`src/rtl/agm_burst.sv`:
```
// agm_burst -- single-transaction burst address generator.
//
// One start/done transaction moves a buffer through three phases:
//   FILL  : strided reads are issued to external memory, one per cycle
//           unless fill_stall holds them off.
//   FLUSH : one cycle that carries the final port A write.
//   DRAIN : the row buffer is read back through the narrower port B,
//           one read per cycle that drain_ready is high.
// Returned memory data is written to BRAM port A one cycle after each
// issue (fixed 1-cycle memory latency), at the index of that issue.
//
// Ports:
//   CLK, rst          clock, synchronous active-high reset
//   start             transaction request, only looked at while idle
//   cfg_mem_base      first external address
//   cfg_mem_stride    external address increment per word
//   cfg_len           words to transfer (clamped to the usable depth)
//   fill_stall        external memory not ready this cycle
//   drain_ready       consumer takes a row-buffer read this cycle
//   mem_rd_en         external read issued (combinational)
//   mem_address       external read address (registered)
//   we_a, ADDR_A      BRAM port A write enable / address (registered)
//   re_b              BRAM port B read enable (combinational)
//   ADDR_B            BRAM port B address (registered)
//   busy              high whenever a transaction is in progress
//   done              one-cycle completion pulse
//
// Build option: define AGM_PINGPONG_EN to split the BRAM into two banks
// selected by the address MSB. A bank bit flips after every completed
// transaction and the length clamp halves to one bank.

module agm_burst #(
   parameter int MEM_AW        = 12,
   parameter int BRAM_AW       = 10,
   parameter int RD_RATIO_LOG2 = 2,
   parameter int LEN_W         = BRAM_AW + 1
) (
   input  logic                             CLK,
   input  logic                             rst,
   input  logic                             start,
   input  logic [MEM_AW-1:0]                cfg_mem_base,
   input  logic [MEM_AW-1:0]                cfg_mem_stride,
   input  logic [LEN_W-1:0]                 cfg_len,
   input  logic                             fill_stall,
   input  logic                             drain_ready,
   output logic                             mem_rd_en,
   output logic [MEM_AW-1:0]                mem_address,
   output logic                             we_a,
   output logic [BRAM_AW-1:0]               ADDR_A,
   output logic                             re_b,
   output logic [BRAM_AW-RD_RATIO_LOG2-1:0] ADDR_B,
   output logic                             busy,
   output logic                             done
);

   // Port B address width and the width of a length/count value that can
   // hold the full depth 2^BRAM_AW.
   localparam int BW = BRAM_AW - RD_RATIO_LOG2;
   localparam int CW = BRAM_AW + 1;

`ifdef AGM_PINGPONG_EN
   // Index bits within one bank; the MSB of each address is the bank bit.
   localparam int IW = BRAM_AW - 1;
   localparam int RW = BW - 1;
`else
   localparam int IW = BRAM_AW;
   localparam int RW = BW;
`endif

   localparam logic [CW-1:0] MAX_LEN  = CW'(1) << IW;
   localparam logic [CW-1:0] RATIO_M1 = CW'((1 << RD_RATIO_LOG2) - 1);

   typedef enum logic [2:0] {
      S_IDLE,
      S_FILL,
      S_FLUSH,
      S_DRAIN,
      S_DONE
   } state_t;

   state_t            state_reg, state_next;
   logic [MEM_AW-1:0] mem_addr_reg;
   logic [MEM_AW-1:0] stride_reg;
   logic [IW-1:0]     idx_reg;        // index of the next issue
   logic [IW-1:0]     len_last_reg;   // L-1
   logic              we_a_reg;
   logic [IW-1:0]     addr_a_reg;
   logic [RW-1:0]     rd_idx_reg;
   logic [RW-1:0]     rd_last_reg;    // R-1
   logic [CW-1:0]     len_clamp;
   logic [CW-1:0]     rd_cnt;
   logic              accept;

   // Effective length and the port B read count ceil(L / 2^RD_RATIO_LOG2).
   // The sum cannot overflow CW bits because L never exceeds 2^IW.
   always_comb begin
      len_clamp = (cfg_len > LEN_W'(MAX_LEN)) ? MAX_LEN : CW'(cfg_len);
      rd_cnt    = (len_clamp + RATIO_M1) >> RD_RATIO_LOG2;
   end

   assign accept = (state_reg == S_IDLE) && start;

   // State register
   always_ff @(posedge CLK) begin
      if (rst) begin
         state_reg <= S_IDLE;
      end else begin
         state_reg <= state_next;
      end
   end

   // Next-state and strobe decode
   always_comb begin
      state_next = state_reg;
      mem_rd_en  = 1'b0;
      re_b       = 1'b0;
      busy       = 1'b1;
      done       = 1'b0;
      case (state_reg)
         S_IDLE: begin
            busy = 1'b0;
            if (start) begin
               state_next = (len_clamp == '0) ? S_DONE : S_FILL;
            end
         end
         S_FILL: begin
            mem_rd_en = !fill_stall;
            if (!fill_stall && (idx_reg == len_last_reg)) begin
               state_next = S_FLUSH;
            end
         end
         S_FLUSH: begin
            state_next = S_DRAIN;
         end
         S_DRAIN: begin
            re_b = drain_ready;
            if (drain_ready && (rd_idx_reg == rd_last_reg)) begin
               state_next = S_DONE;
            end
         end
         S_DONE: begin
            done       = 1'b1;
            state_next = S_IDLE;
         end
         default: begin
            state_next = S_IDLE;
         end
      endcase
   end

   // Datapath: address generation and the one-cycle write pipeline
   always_ff @(posedge CLK) begin
      if (rst) begin
         mem_addr_reg <= '0;
         stride_reg   <= '0;
         idx_reg      <= '0;
         len_last_reg <= '0;
         we_a_reg     <= 1'b0;
         addr_a_reg   <= '0;
         rd_idx_reg   <= '0;
         rd_last_reg  <= '0;
      end else begin
         // Data returns one cycle after the issue, so the write strobe and
         // its address are simply the issue strobe and index delayed.
         we_a_reg <= mem_rd_en;
         if (accept) begin
            mem_addr_reg <= cfg_mem_base;
            stride_reg   <= cfg_mem_stride;
            idx_reg      <= '0;
            // Only meaningful when L > 0; an empty transaction skips FILL.
            len_last_reg <= IW'(len_clamp - 1'b1);
            rd_last_reg  <= RW'(rd_cnt - 1'b1);
         end
         if (mem_rd_en) begin
            mem_addr_reg <= mem_addr_reg + stride_reg;
            idx_reg      <= idx_reg + 1'b1;
            addr_a_reg   <= idx_reg;
         end
         if (state_reg == S_FLUSH) begin
            rd_idx_reg <= '0;
         end
         if (re_b) begin
            rd_idx_reg <= rd_idx_reg + 1'b1;
         end
      end
   end

   assign mem_address = mem_addr_reg;
   assign we_a        = we_a_reg;

`ifdef AGM_PINGPONG_EN
   // Bank of the transaction in progress; flips as each one completes.
   logic bank_reg;

   always_ff @(posedge CLK) begin
      if (rst) begin
         bank_reg <= 1'b0;
      end else if (state_reg == S_DONE) begin
         bank_reg <= ~bank_reg;
      end
   end

   assign ADDR_A = {bank_reg, addr_a_reg};
   assign ADDR_B = {bank_reg, rd_idx_reg};
`else
   assign ADDR_A = addr_a_reg;
   assign ADDR_B = rd_idx_reg;
`endif

endmodule

```
`config.mk`:
```
export PLATFORM = asap7
export DESIGN_NAME = agm_burst
export DESIGN_NICKNAME = d
export VERILOG_FILES = /design/src/rtl/agm_burst.sv
export SDC_FILE = /design/constraint.sdc
export NUM_CORES = 1
export LEC_CHECK = 0
export ABC_CLOCK_PERIOD_IN_PS = 420
export BUFFER_PORTS_ARGS = -buffer_cell BUFx2_ASAP7_75t_R
export CAP_MARGIN = 10
export CORE_AREA = 2.5 2.5 14.4 14.6
export CORNER = BC
export CTS_BUF_LIST = BUFx16f_ASAP7_75t_R
export DETAILED_ROUTE_END_ITERATION = 10
export DIE_AREA = 0 0 16.9 17.1
export GPL_TIMING_DRIVEN = 0
export PLACE_DENSITY_LB_ADDON = 0.25
export SYNTH_ARGS = -nofsm -noshare
export SYNTH_HDL_FRONTEND = slang
export SYNTH_SLANG_ARGS = --single-unit
export TNS_END_PERCENT = 100
```
`constraint.sdc`:
```
# times in ps, capacitances in fF
create_clock -name CLK -period 420 [get_ports CLK]
set_clock_uncertainty 5 [all_clocks]
set_input_delay 84 -clock CLK [delete_from_list [all_inputs] [get_ports CLK]]
set_output_delay 84 -clock CLK [all_outputs]
set_load 5 [all_outputs]
```
==> results of run 1 <==
## logic make-up (layout without fill, tap and decap cells)
family          after synthesis  count (layout)
flops                        66              66
compound gates              107             107
buf+inv                      85             173
fa+ha+maj                    10              10
xor+xnor                     44              44
simple gates                144             144
## final timing paths
check	startpoint	end	slack (ps)
min	len_last_reg[0]	len_last_reg[0]	39
max	fill_stall	mem_rd_en	77
max reg2reg	stride_reg[0]	mem_address[6]	182
min reg2reg	len_last_reg[0]	len_last_reg[0]	39
## through the flow
| stage | area [sq um] | cells | util [%] | power, mW |
|---|---|---|---|---|
| 5_1_grt | 69.4 | 632 | 49.4 | 0.968 |
| 6_report | 69.4 | 632 | 49.4 | 0.942 |
| 3_3_place_gp | 66.2 | 617 | 47.1 | 0.637 |
| 3_5_place_dp | 66.2 | 617 | 47.1 | 0.640 |
| 2_1_floorplan | 58.3 | 456 | - | 0.583 |
| 4_1_cts | 69.4 | 632 | 49.4 | 0.946 |
## area by class of cell
class,count,area (sq um)
Fill cell,747,71.1
Multi-Input combinational cell,305,34.4
Sequential cell,66,19.2
Timing Repair Buffer,73,5.32
Clock buffer,9,2.89
Inverter,58,2.57
Tap cell,88,2.57
Buffer,27,2.07
Clock inverter,6,0.335
## Yosys cell counts (all sizes together) (11+ instances only)
master  instances
NAND2          36
OR4            13
AND3           12
XNOR2          25
NOR2           14
OA211          35
OA21           18
DFFHQN         66
OR3            33
OR2            15
BUF            27
AOI21          11
INV            58
XOR2           19
AO21           15
## metal layers
layer  global-route usage, %  share of wire [%]  wire length, um  up-vias
M7                         0                  0                0        -
M6                         0                  0                0        0
M5                      2.22                3.9               55        0
M4                      2.59                9.5              133       43
M3                      10.6                 44              622      219
M2                      13.2                 42              593     2315
M1                         -                  -                -     1720
## power breakdown
group | total, mW | leakage, nW | internal [mW] | switching, mW
combinational | 0.318 | 32.3 | 0.160 | 0.158
clock | 0.308 | 3.11 | 0.198 | 0.110
sequential | 0.317 | 10.7 | 0.286 | 0.0305
==> summary.md, run 1 <==
| Metric | Value |
|---|---|
| Outcome | `finished, final reports clean` |
| Detailed-route via count | `roughly 4,300` |
| Most frequent cells in the layout | `BUFx2, DFFHQNx1, INVx1` |
| Slew HR | `a little over four fifths` |
| Synth area leader | `DFFHQNx1` |
| Worst-path fanout max | `10` |
| N_diodes | `0` |
| Post CTS Setup Buffer Count | `0` |
| Max clock buf depth | `2` |
| Tot GR Track Use | `5.85%` |
| Leak Pwr | `roughly 46 nW` |
| Adder-cell share of the synthesized area | `2.38%` |
| Final Max Tran Viols | `0` |
| Max VDD drop | `~0.0035 V` |
| DRC Markers | `0` |
| Critical Path Source Type | `input pin` |
| WHS | `roughly 39 ps` |
| Max Clock Freq | `slightly below 3000 MHz` |
| Post-route ant nets | `0` |
| Seq/Total Area, Yosys | `between 30% and 40%` |
| # rows | `44` |
| RSZ-0062 raised after global routing | `no` |
| Setup violators final | `0` |
| Vias per std cell | `~7` |
| Clk Latency, worst-skew pair | `between 30 and 40 ps` |
| Core Region | `about 140 sq um` |
| H-tree depth | `3` |
| Hold Path Class | `reg -> reg` |
| Gr ovfl total | `0` |
| Die span in y | `about 17 um` |
| Worst Path Required | `331 ps` |
| P&R area growth vs syn | `19.1%` |
| Vias in the first global route | `4,015` |
| Critical Path AT | `roughly 250 ps` |
| CTS Hold Bufs | `0` |
| Xor-xnor portion of the synthesized cell area | `about an eighth` |
| Dpl ws | `~80 ps` |
| Clk sinks | `66` |
| Root Driver | `BUFx16f` |
| First DRT Iteration DRCs | `84` |
| Setup tns final | `0 ps` |
| Nets | `581` |
| Synthesized area per cell | `around 0.13 sq um` |
| Maxcap violations | `0` |
| Port buffer count | `73` |
| Die width | `between 15 and 20 um` |
| Synthesized area | `around 58 sq um` |
| DR pass1 iterations | `4` |
| Share of layout cells above drive strength 1 | `approximately 46%` |
| DP HPWL | `around 1100 um` |
| Min cycle time layout | `~340 ps` |
| RD Place Congestion | `between 0.5 and 0.6` |
| Area contributors post-synth | `DFFHQNx1, OA211x2, XNOR2x2` |
| Global-route wire length before repair | `roughly 2100 um` |
| Tightest Pin Transition | `51.6 ps` |
| Top cell type's share of synthesized area | `33.0%` |
| Netlist cell types | `37` |
| Most common cell after layout, fill and taps aside | `BUFx2` |
| Number of gates resized after CTS | `0` |
| Synthesized flop and latch total | `66` |
| Initial core utilization | `41.5%` |
| WP depth | `7` |
| Largest net degree at the start of global routing | `11` |
| CP endpoint kind | `primary output` |
| Post-synthesis simple-gate area fraction | `a little under a quarter` |
| TritonCTS clock tree | `done` |
| Power per Cell Area | `around 14,000 mW/mm^2` |
| IO Pins | `between 70 and 80` |
| Cells after Synth | `456` |
| WS Path Type | `in -> out` |
| Final Hold Viols | `0` |
| Async S/R FF share, synth | `0%` |
| Hold Path Stages | `1` |
| Worst reg-to-reg path cell count | `8` |
| Routed WL per cell | `2.22 um` |
| Die area | `between 200 and 300 sq um` |
| Compound-Gate Fraction of Synth Area | `a little over a fifth` |
| Clk pin slew, worst setup/hold paths | `8 ps` |
| Net Count, Synth | `roughly 500` |
| TritonCTS buffer count | `9` |
| CP Buf/Inv Count | `5` |
| Slowest CP cell | `BUFx2` |
| Ys flop type | `DFFHQNx1` |
| Final WS setup | `roughly 77 ps` |
| Largest family of logic cells by synthesized area | `simple AND/OR/NAND/NOR gates` |
| Most used cell along the critical path | `BUFx2` |
| Crit share post-route | `81.6%` |
| DRT Wirelength | `between 1000 and 1500 um` |
| CP delay by family, top | `buffers and inverters` |
| Yosys Warn Count | `1` |
| Crit-path cells | `BUFx2 > OR2x2 > OR2x2 > INVx2 > BUFx2 > BUFx2 > BUFx2` |
| Max incr delay on CP | `30 ps` |
Note: power is estimated with default switching activity, not from simulation.
==> inputs of run 2 (changes only) <==
Settings changed: ABC_CLOCK_PERIOD_IN_PS 420 to 288.
Clock period 420 ps to 288 ps, I/O delays scaled along.
==> run 2 against run 1 <==
Against the previous run: die area unchanged; combinational power up 45%; sequential power up 46%; largest cell class unchanged; cell count down 0.32%; critical path type is now reg -> out; sequential share of layout area up 0.053 points; via count down 0.16%; cell area down 0.19%; non-clock buffer count down 2.
==> summary.md, run 2 (synthesized netlist as in run 1, its figures left out) <==
| Metric | Value |
|---|---|
| FF-to-FF Start | `stride_reg[0]` |
| Worst-path fanout max | `28 (+18)` |
| Critical Path Source Type | `register` |
| DR WL M3 | `620 um (-0.32%)` |
| Dpl ws | `-0.0591 ps (-79.2 ps)` |
| Worst R2R End | `mem_address[6]` |
| Cell Int Power | `0.939 mW (+46%)` |
| Hold Path Stages | `2 (+1)` |
| Sw frac | `31.6% (+0.040 points)` |
| Port buffer count | `73 (unchanged)` |
| Critical Path AT | `207 ps (-47 ps)` |
| Final WS setup | `18.8 ps (-58.7 ps)` |
| Max incr delay on CP | `36 ps (+6 ps)` |
| Max VDD drop | `0.00504 V (+46%)` |
| Clk network pwr share | `32.7% (about the same)` |
| DP HPWL | `1080 um (unchanged)` |
| DRC Markers | `0 (unchanged)` |
| Vias per std cell | `6.81 (+0.15%)` |
| Worst reg-to-reg path cell count | `8 (unchanged)` |
| Crit-path cells | `BUFx6f > OR2x2 > OR2x2 > INVx3 > BUFx2` |
| Power per Cell Area | `19,800 mW/mm^2 (+46%)` |
| Leak Pwr | `46.0 nW (-0.21%)` |
| Outcome | `finished, final reports clean` |
| Die area | `289 sq um (unchanged)` |
| Clk sinks | `66 (unchanged)` |
| Post-route ant nets | `0 (unchanged)` |
| RD Place Congestion | `0.564 (unchanged)` |
| Share of layout cells above drive strength 1 | `46.1% (-0.20 points)` |
| Slew HR | `80.9% (-3.0 points)` |
| Dpl cells | `617 (unchanged)` |
| H-tree depth | `3 (unchanged)` |
| Hold path start | `cfg_mem_stride[8]` |
| Final Hold Viols | `0 (unchanged)` |
| First DRT Iteration DRCs | `76 (-9.5%)` |
| Most used cell along the critical path | `OR2x2` |
| Vias in the first global route | `4,008 (-0.17%)` |
| CP delay by family, top | `buffers and inverters` |
| Tot GR Track Use | `5.83% (-0.021 points)` |
| Clk Latency, worst-skew pair | `39 ps (about the same)` |
| Worst Path Required | `225 ps (-106 ps)` |
| Hold endpoint | `stride_reg[8]` |
| Reg2reg setup slack | `51 ps (-132 ps)` |
| Crit share post-route | `between 90 and 100%` |
| DRT Wirelength | `1390 um (-0.78%)` |
| Gate power share | `33.6% (about the same)` |
| CP Buf/Inv Count | `3 (-2)` |
| Gr ovfl total | `0 (unchanged)` |
| Max clock buf depth | `2 (unchanged)` |
| Maxcap violations | `0 (unchanged)` |
| Hold Path Class | `in -> reg` |
| Final cell count without fillers | `630 (-0.32%)` |
| Min cycle time layout | `roughly 270 ps` |
| M2 wire length | `578 um (-2.5%)` |
| Root Driver | `BUFx16f` |
| TritonCTS clock tree | `done` |
| Clk pin slew, worst setup/hold paths | `8 ps (about the same)` |
| Slowest CP cell | `DFFHQNx1` |
| Most frequent cells in the layout | `BUFx2, DFFHQNx1, INVx1` |
| Nets | `579 (-0.34%)` |
| Flop pwr share | `33.6% (about the same)` |
| Setup violators final | `0 (unchanged)` |
| Max Clock Freq | `3710 MHz` |
| Post CTS Setup Buffer Count | `0 (unchanged)` |
| # rows | `44 (unchanged)` |
| Most common cell after layout, fill and taps aside | `BUFx2` |
| Core Util, Final | `49.3% (-0.093 points)` |
| RSZ-0062 raised after global routing | `no` |
| Global-route wire length before repair | `2120 um (-0.28%)` |
| N_diodes | `0 (unchanged)` |
| Largest net degree at the start of global routing | `29 (+18)` |
| Final Max Tran Viols | `0 (unchanged)` |
| WS Path Type | `reg -> out` |
| DR pass1 iterations | `4 (unchanged)` |
| Sw power | `0.435 mW (+46%)` |
| WHS | `34.8 ps (-4.09 ps)` |
| IO Pins | `75 (unchanged)` |
| Routed wl M4 | `139 um (+4.5%)` |
| Detailed-route via count | `4,290 (-0.16%)` |
| Tightest Pin Transition | `61.2 ps (+9.62 ps)` |
| P&R area growth vs syn | `18.8%` |
| Layout filler cell count | `748 (+0.13%)` |
| Routed WL per cell | `2.21 um (-0.47%)` |
| Core Region | `140 sq um (unchanged)` |
| CP endpoint kind | `primary output` |
| Initial core utilization | `41.5% (unchanged)` |
| TritonCTS buffer count | `9 (unchanged)` |
| Die width | `16.9 um (unchanged)` |
| Die span in y | `17.1 um (unchanged)` |
-- run 2: stage by stage --
stage          TNS, ps  power, mW  area [sq um]
2_1_floorplan        0      0.850          58.3
3_3_place_gp         0      0.929          66.2
3_5_place_dp   -0.0591      0.933          66.2
4_1_cts              0       1.38          69.3
5_1_grt              0       1.41          69.3
6_report             0       1.37          69.3
-- run 2: timing repair --
item	CTS	global route
gates resized for setup	1	0
hold buffers	0	0
endpoints found under the setup margin	1	0
-- run 2: cell type report --
type	instances	area, sq um	share of cell area (%)
inverters	58	2.58	3.72
clock buffers	9	2.89	4.17
plain buffers	25	1.92	2.78
well taps	88	2.57	3.70
multi-input cells	305	34.4	49.7
flip-flops and latches	66	19.2	27.8
clock inverters	6	0.335	0.484
repair buffers	73	5.32	7.68
-- run 2: layer usage --
metal | up-vias | part of all wire, % | global-route usage (%)
M1 | 1716 | - | -
M2 | 2295 | 41 | 13.2
M3 | 236 | 45 | 10.6
M4 | 43 | 10 | 2.59
M5 | 0 | 3.9 | 2.22
M6 | 0 | 0 | 0
M7 | - | 0 | 0
-- run 2: power by group through the flow --
stage	clock (mW)	combinational [mW]	sequential, mW
after floorplan	0	0.387	0.464
after global placement	0	0.460	0.469
after detailed placement	0	0.463	0.470
after CTS	0.452	0.463	0.463
after global routing	0.463	0.481	0.465
final	0.450	0.462	0.462
-- run 2: worst max path at each step --
stage / startpoint / endpoint / slack (ps) / cells past startpoint
floorplan: mem_address[1] / mem_address[6] / 50 / 8
global placement: fill_stall / mem_rd_en / 0.2 / 7
detailed placement: fill_stall / mem_rd_en / -0.06 / 7
CTS: state_reg[0] / mem_rd_en / 19 / 5
global route: state_reg[0] / mem_rd_en / 12 / 5
finish: state_reg[0] / mem_rd_en / 19 / 5
==> inputs of run 3 (changes only) <==
Settings changed: ABC_AREA set to 1, CORE_AREA 2.5 2.5 14.4 14.6 to 2.5 2.5 14.6 14.8, DIE_AREA 0 0 16.9 17.1 to 0 0 17.1 17.3, PLACE_DENSITY set to 0.64, PLACE_DENSITY_LB_ADDON 0.25 to unset.
==> run 3 against run 2 <==
Against the previous run: synthesized cell count increased by 7.5%; sequential cell count unchanged; critical path depth unchanged; fmax decreased by 0.24%; sequential share of layout area decreased by 0.68 points; non-clock buffer count decreased by 5; sequential power increased by 21%; global-route usage decreased by 0.059 points; clock power about the same; hold slack improved by 1.2 ps; setup slack got worse by 0.65 ps.
==> summary.md, run 3 <==
| Metric | Value |
|---|---|
| Setup tns final | `0 ps (unchanged)` |
| Vias per std cell | `6.51 (-4.5%)` |
| Core Region | `143 sq um (+1.8%)` |
| Root Driver | `BUFx16f` |
| Max clock buf depth | `2 (unchanged)` |
| Seq/Total Area, Yosys | `32.1% (-0.86 points)` |
| CTS Hold Bufs | `0 (unchanged)` |
| Clk pin slew, worst setup/hold paths | `8 ps (about the same)` |
| Maxcap violations | `0 (unchanged)` |
| RD Place Congestion | `0.565 (+0.14%)` |
| Dpl cells | `652 (+5.7%)` |
| Crit-path cells | `INVx2 > OR3x1 > NOR2x2 > BUFx3 > BUFx2` |
| DR pass1 iterations | `3 (-1)` |
| Top cell type's share of synthesized area | `32.1% (-0.86 points)` |
| DP HPWL | `1120 um (+3.8%)` |
| Worst-path fanout max | `10 (-64%)` |
| Tot GR Track Use | `5.77% (-0.059 points)` |
| DRT Wirelength | `1400 um (+0.65%)` |
| Max incr delay on CP | `44 ps (+8 ps)` |
| Async S/R FF share, synth | `0% (unchanged)` |
| FF-to-FF Start | `mem_address[0]` |
| Die area | `296 sq um (+2.4%)` |
| Number of gates resized after CTS | `0 (-1)` |
| Busiest grt layer | `M2` |
| Crit share post-route | `93.7% (+0.23 points)` |
| Hold Path Class | `in -> reg` |
| Nets | `616 (+6.4%)` |
| Net Count, Synth | `531 (+6.8%)` |
| Worst R2R End | `mem_address[6]` |
| CP Buf/Inv Count | `3 (unchanged)` |
| Layout filler cell count | `784 (+4.8%)` |
| Tightest Pin Transition | `54.2 ps (-7.02 ps)` |
| Synthesized area per cell | `0.122 sq um (-4.4%)` |
| Detailed-route via count | `4,333 (+1.0%)` |
| Final cell count without fillers | `666 (+5.7%)` |
| N_diodes | `0 (unchanged)` |
| Netlist cell types | `36 (-2.7%)` |
| TritonCTS buffer count | `9 (unchanged)` |
| Most common cell after layout, fill and taps aside | `BUFx2` |
| Largest net degree at the start of global routing | `11 (-62%)` |
| Post CTS Setup Buffer Count | `0 (unchanged)` |
| M3 usage | `11.6% (+1.0 points)` |
| Clk Latency, worst-skew pair | `38 ps (about the same)` |
| H-tree depth | `3 (unchanged)` |
| Ys flop type | `DFFHQNx1` |
| Worst reg-to-reg path cell count | `9 (+1)` |
| Worst Path Required | `225 ps (about the same)` |
| Final Max Tran Viols | `0 (unchanged)` |
| Share of layout cells above drive strength 1 | `41.2% (-4.9 points)` |
| Initial core utilization | `41.8% (+0.35 points)` |
| Synthesized flop and latch total | `66 (unchanged)` |
| Area contributors post-synth | `DFFHQNx1, NAND2x1, OA21x2` |
| Clk sinks | `66 (unchanged)` |
| Yosys Warn Count | `1 (unchanged)` |
| Die span in y | `17.3 um (+1.2%)` |
| Power per Cell Area | `26,400 mW/mm^2 (+33%)` |
| Critical Path Source Type | `register` |
| CP endpoint kind | `primary output` |
| RSZ-0062 raised after global routing | `no` |
| P&R area growth vs syn | `18.6%` |
| Most frequent cells in the layout | `BUFx2, INVx1, DFFHQNx1` |
| Hold endpoint | `stride_reg[8]` |
| Crit path from | `state_reg[1]` |
| Dpl ws | `54.0 ps (+54.1 ps)` |
| Final Hold Viols | `0 (unchanged)` |
| M4 Use GR | `2.37% (-0.22 points)` |
| TritonCTS clock tree | `done` |
| Min cycle time layout | `270 ps (+0.655 ps)` |
| DRC Markers | `0 (unchanged)` |
| Leak Pwr | `46.8 nW (+1.7%)` |
| Most frequent cell after synthesis | `INVx1` |
| Critical Path AT | `207 ps (about the same)` |
| Hold path start | `cfg_mem_stride[8]` |
| Vias in the first global route | `4,202 (+4.8%)` |
| IO Pins | `75 (unchanged)` |
| CP delay by family, top | `buffers and inverters` |
| Area of the multi-input gates | `35.5 sq um (+3.1%)` |
| First DRT Iteration DRCs | `87 (+14%)` |
| Port buffer count | `74 (+1.4%)` |
| Synthesized area | `59.9 sq um (+2.7%)` |
| # rows | `44 (unchanged)` |
| Hold Path Stages | `2 (unchanged)` |
| Global Route M2 Usage | `11.6% (-1.5 points)` |
| Post-route ant nets | `0 (unchanged)` |
| Slowest CP cell | `DFFHQNx1` |
| Reg area | `19.2 sq um (unchanged)` |
| Setup violators final | `0 (unchanged)` |
| Global-route wire length before repair | `2150 um (+1.4%)` |
| Slew HR | `83.1% (+2.2 points)` |
| Max VDD drop | `0.00619 V (+23%)` |
| Reg2reg setup slack | `56 ps (+5 ps)` |
| Synth top cells by count | `INVx1, DFFHQNx1, NAND2x1` |
| WS Path Type | `reg -> out` |
| Routed WL per cell | `2.11 um (-4.8%)` |
| Cells after Synth | `490 (+7.5%)` |
| Outcome | `finished, final reports clean` |
| Final WS setup | `18.1 ps (-0.655 ps)` |
| Die width | `17.1 um (+1.2%)` |
| Max Clock Freq | `3710 MHz (-0.24%)` |
| Synth area leader | `DFFHQNx1` |
| Gr ovfl total | `0 (unchanged)` |
run 3: changes by cell type after synthesis, moves of 13 or more:
cell | before | now
OA21x2 | 18 | 35
INVx1 | 56 | 70
OR3x1 | 30 | 2
AOI21x1 | 11 | 26
NOR2x1 | 14 | 27
NAND2x1 | 36 | 52
AO21x1 | 15 | 37
OA211x2 | 35 | 17
BUFx2 | 24 | 11
run 3: final cells by class:
cell class,count,area share (%)
well taps,88,3.61
multi-input cells,327,50.0
inverters,78,5.03
clock buffers,9,4.06
plain buffers,19,2.20
clock inverters,5,0.431
flip-flops and latches,66,27.1
repair buffers,74,7.60
run 3: per-layer routing:
metal / routed length (um) / up-vias
M1: - / 1774
M2: 557 / 2338
M3: 675 / 164
M4: 99 / 57
M5: 70 / 0
M6: 0 / 0
M7: 0 / -
run 3: worst max path at each step:
stage                           to  cells past startpoint
finish                   mem_rd_en                      5
detailed placement  mem_address[6]                      9
floorplan           mem_address[6]                      9
CTS                      mem_rd_en                      5
global route             mem_rd_en                      5
global placement    mem_address[6]                      9
run 3: kinds of logic (layout without fill, tap and decap cells):
logic type,count (synthesis),count (layout),synth area share (%)
buf+inv,97,185,8.57
compound gates,151,151,27.6
flops,66,66,32.1
xor+xnor,37,37,9.91
fa+ha+maj,3,3,0.779
simple gates,136,136,21.0
run 3: metrics by stage:
stage / hold slack [ps] / util [%] / cell area (sq um) / total power, mW
finish: 36.1 / 49.6 / 71.0 / 1.88
global route: 33.6 / 49.6 / 71.0 / 1.94
CTS: 34.0 / 49.6 / 71.0 / 1.88
detailed placement: 39.0 / 47.4 / 67.8 / 1.44
global placement: 38.6 / 47.4 / 67.8 / 1.43
floorplan: 36.4 / - / 59.9 / 1.30
run 3: power by group:
part	switching, mW	internal [mW]
combinational	0.466	0.402
clock	0.161	0.289
sequential	0.0744	0.484
total	0.702	1.17
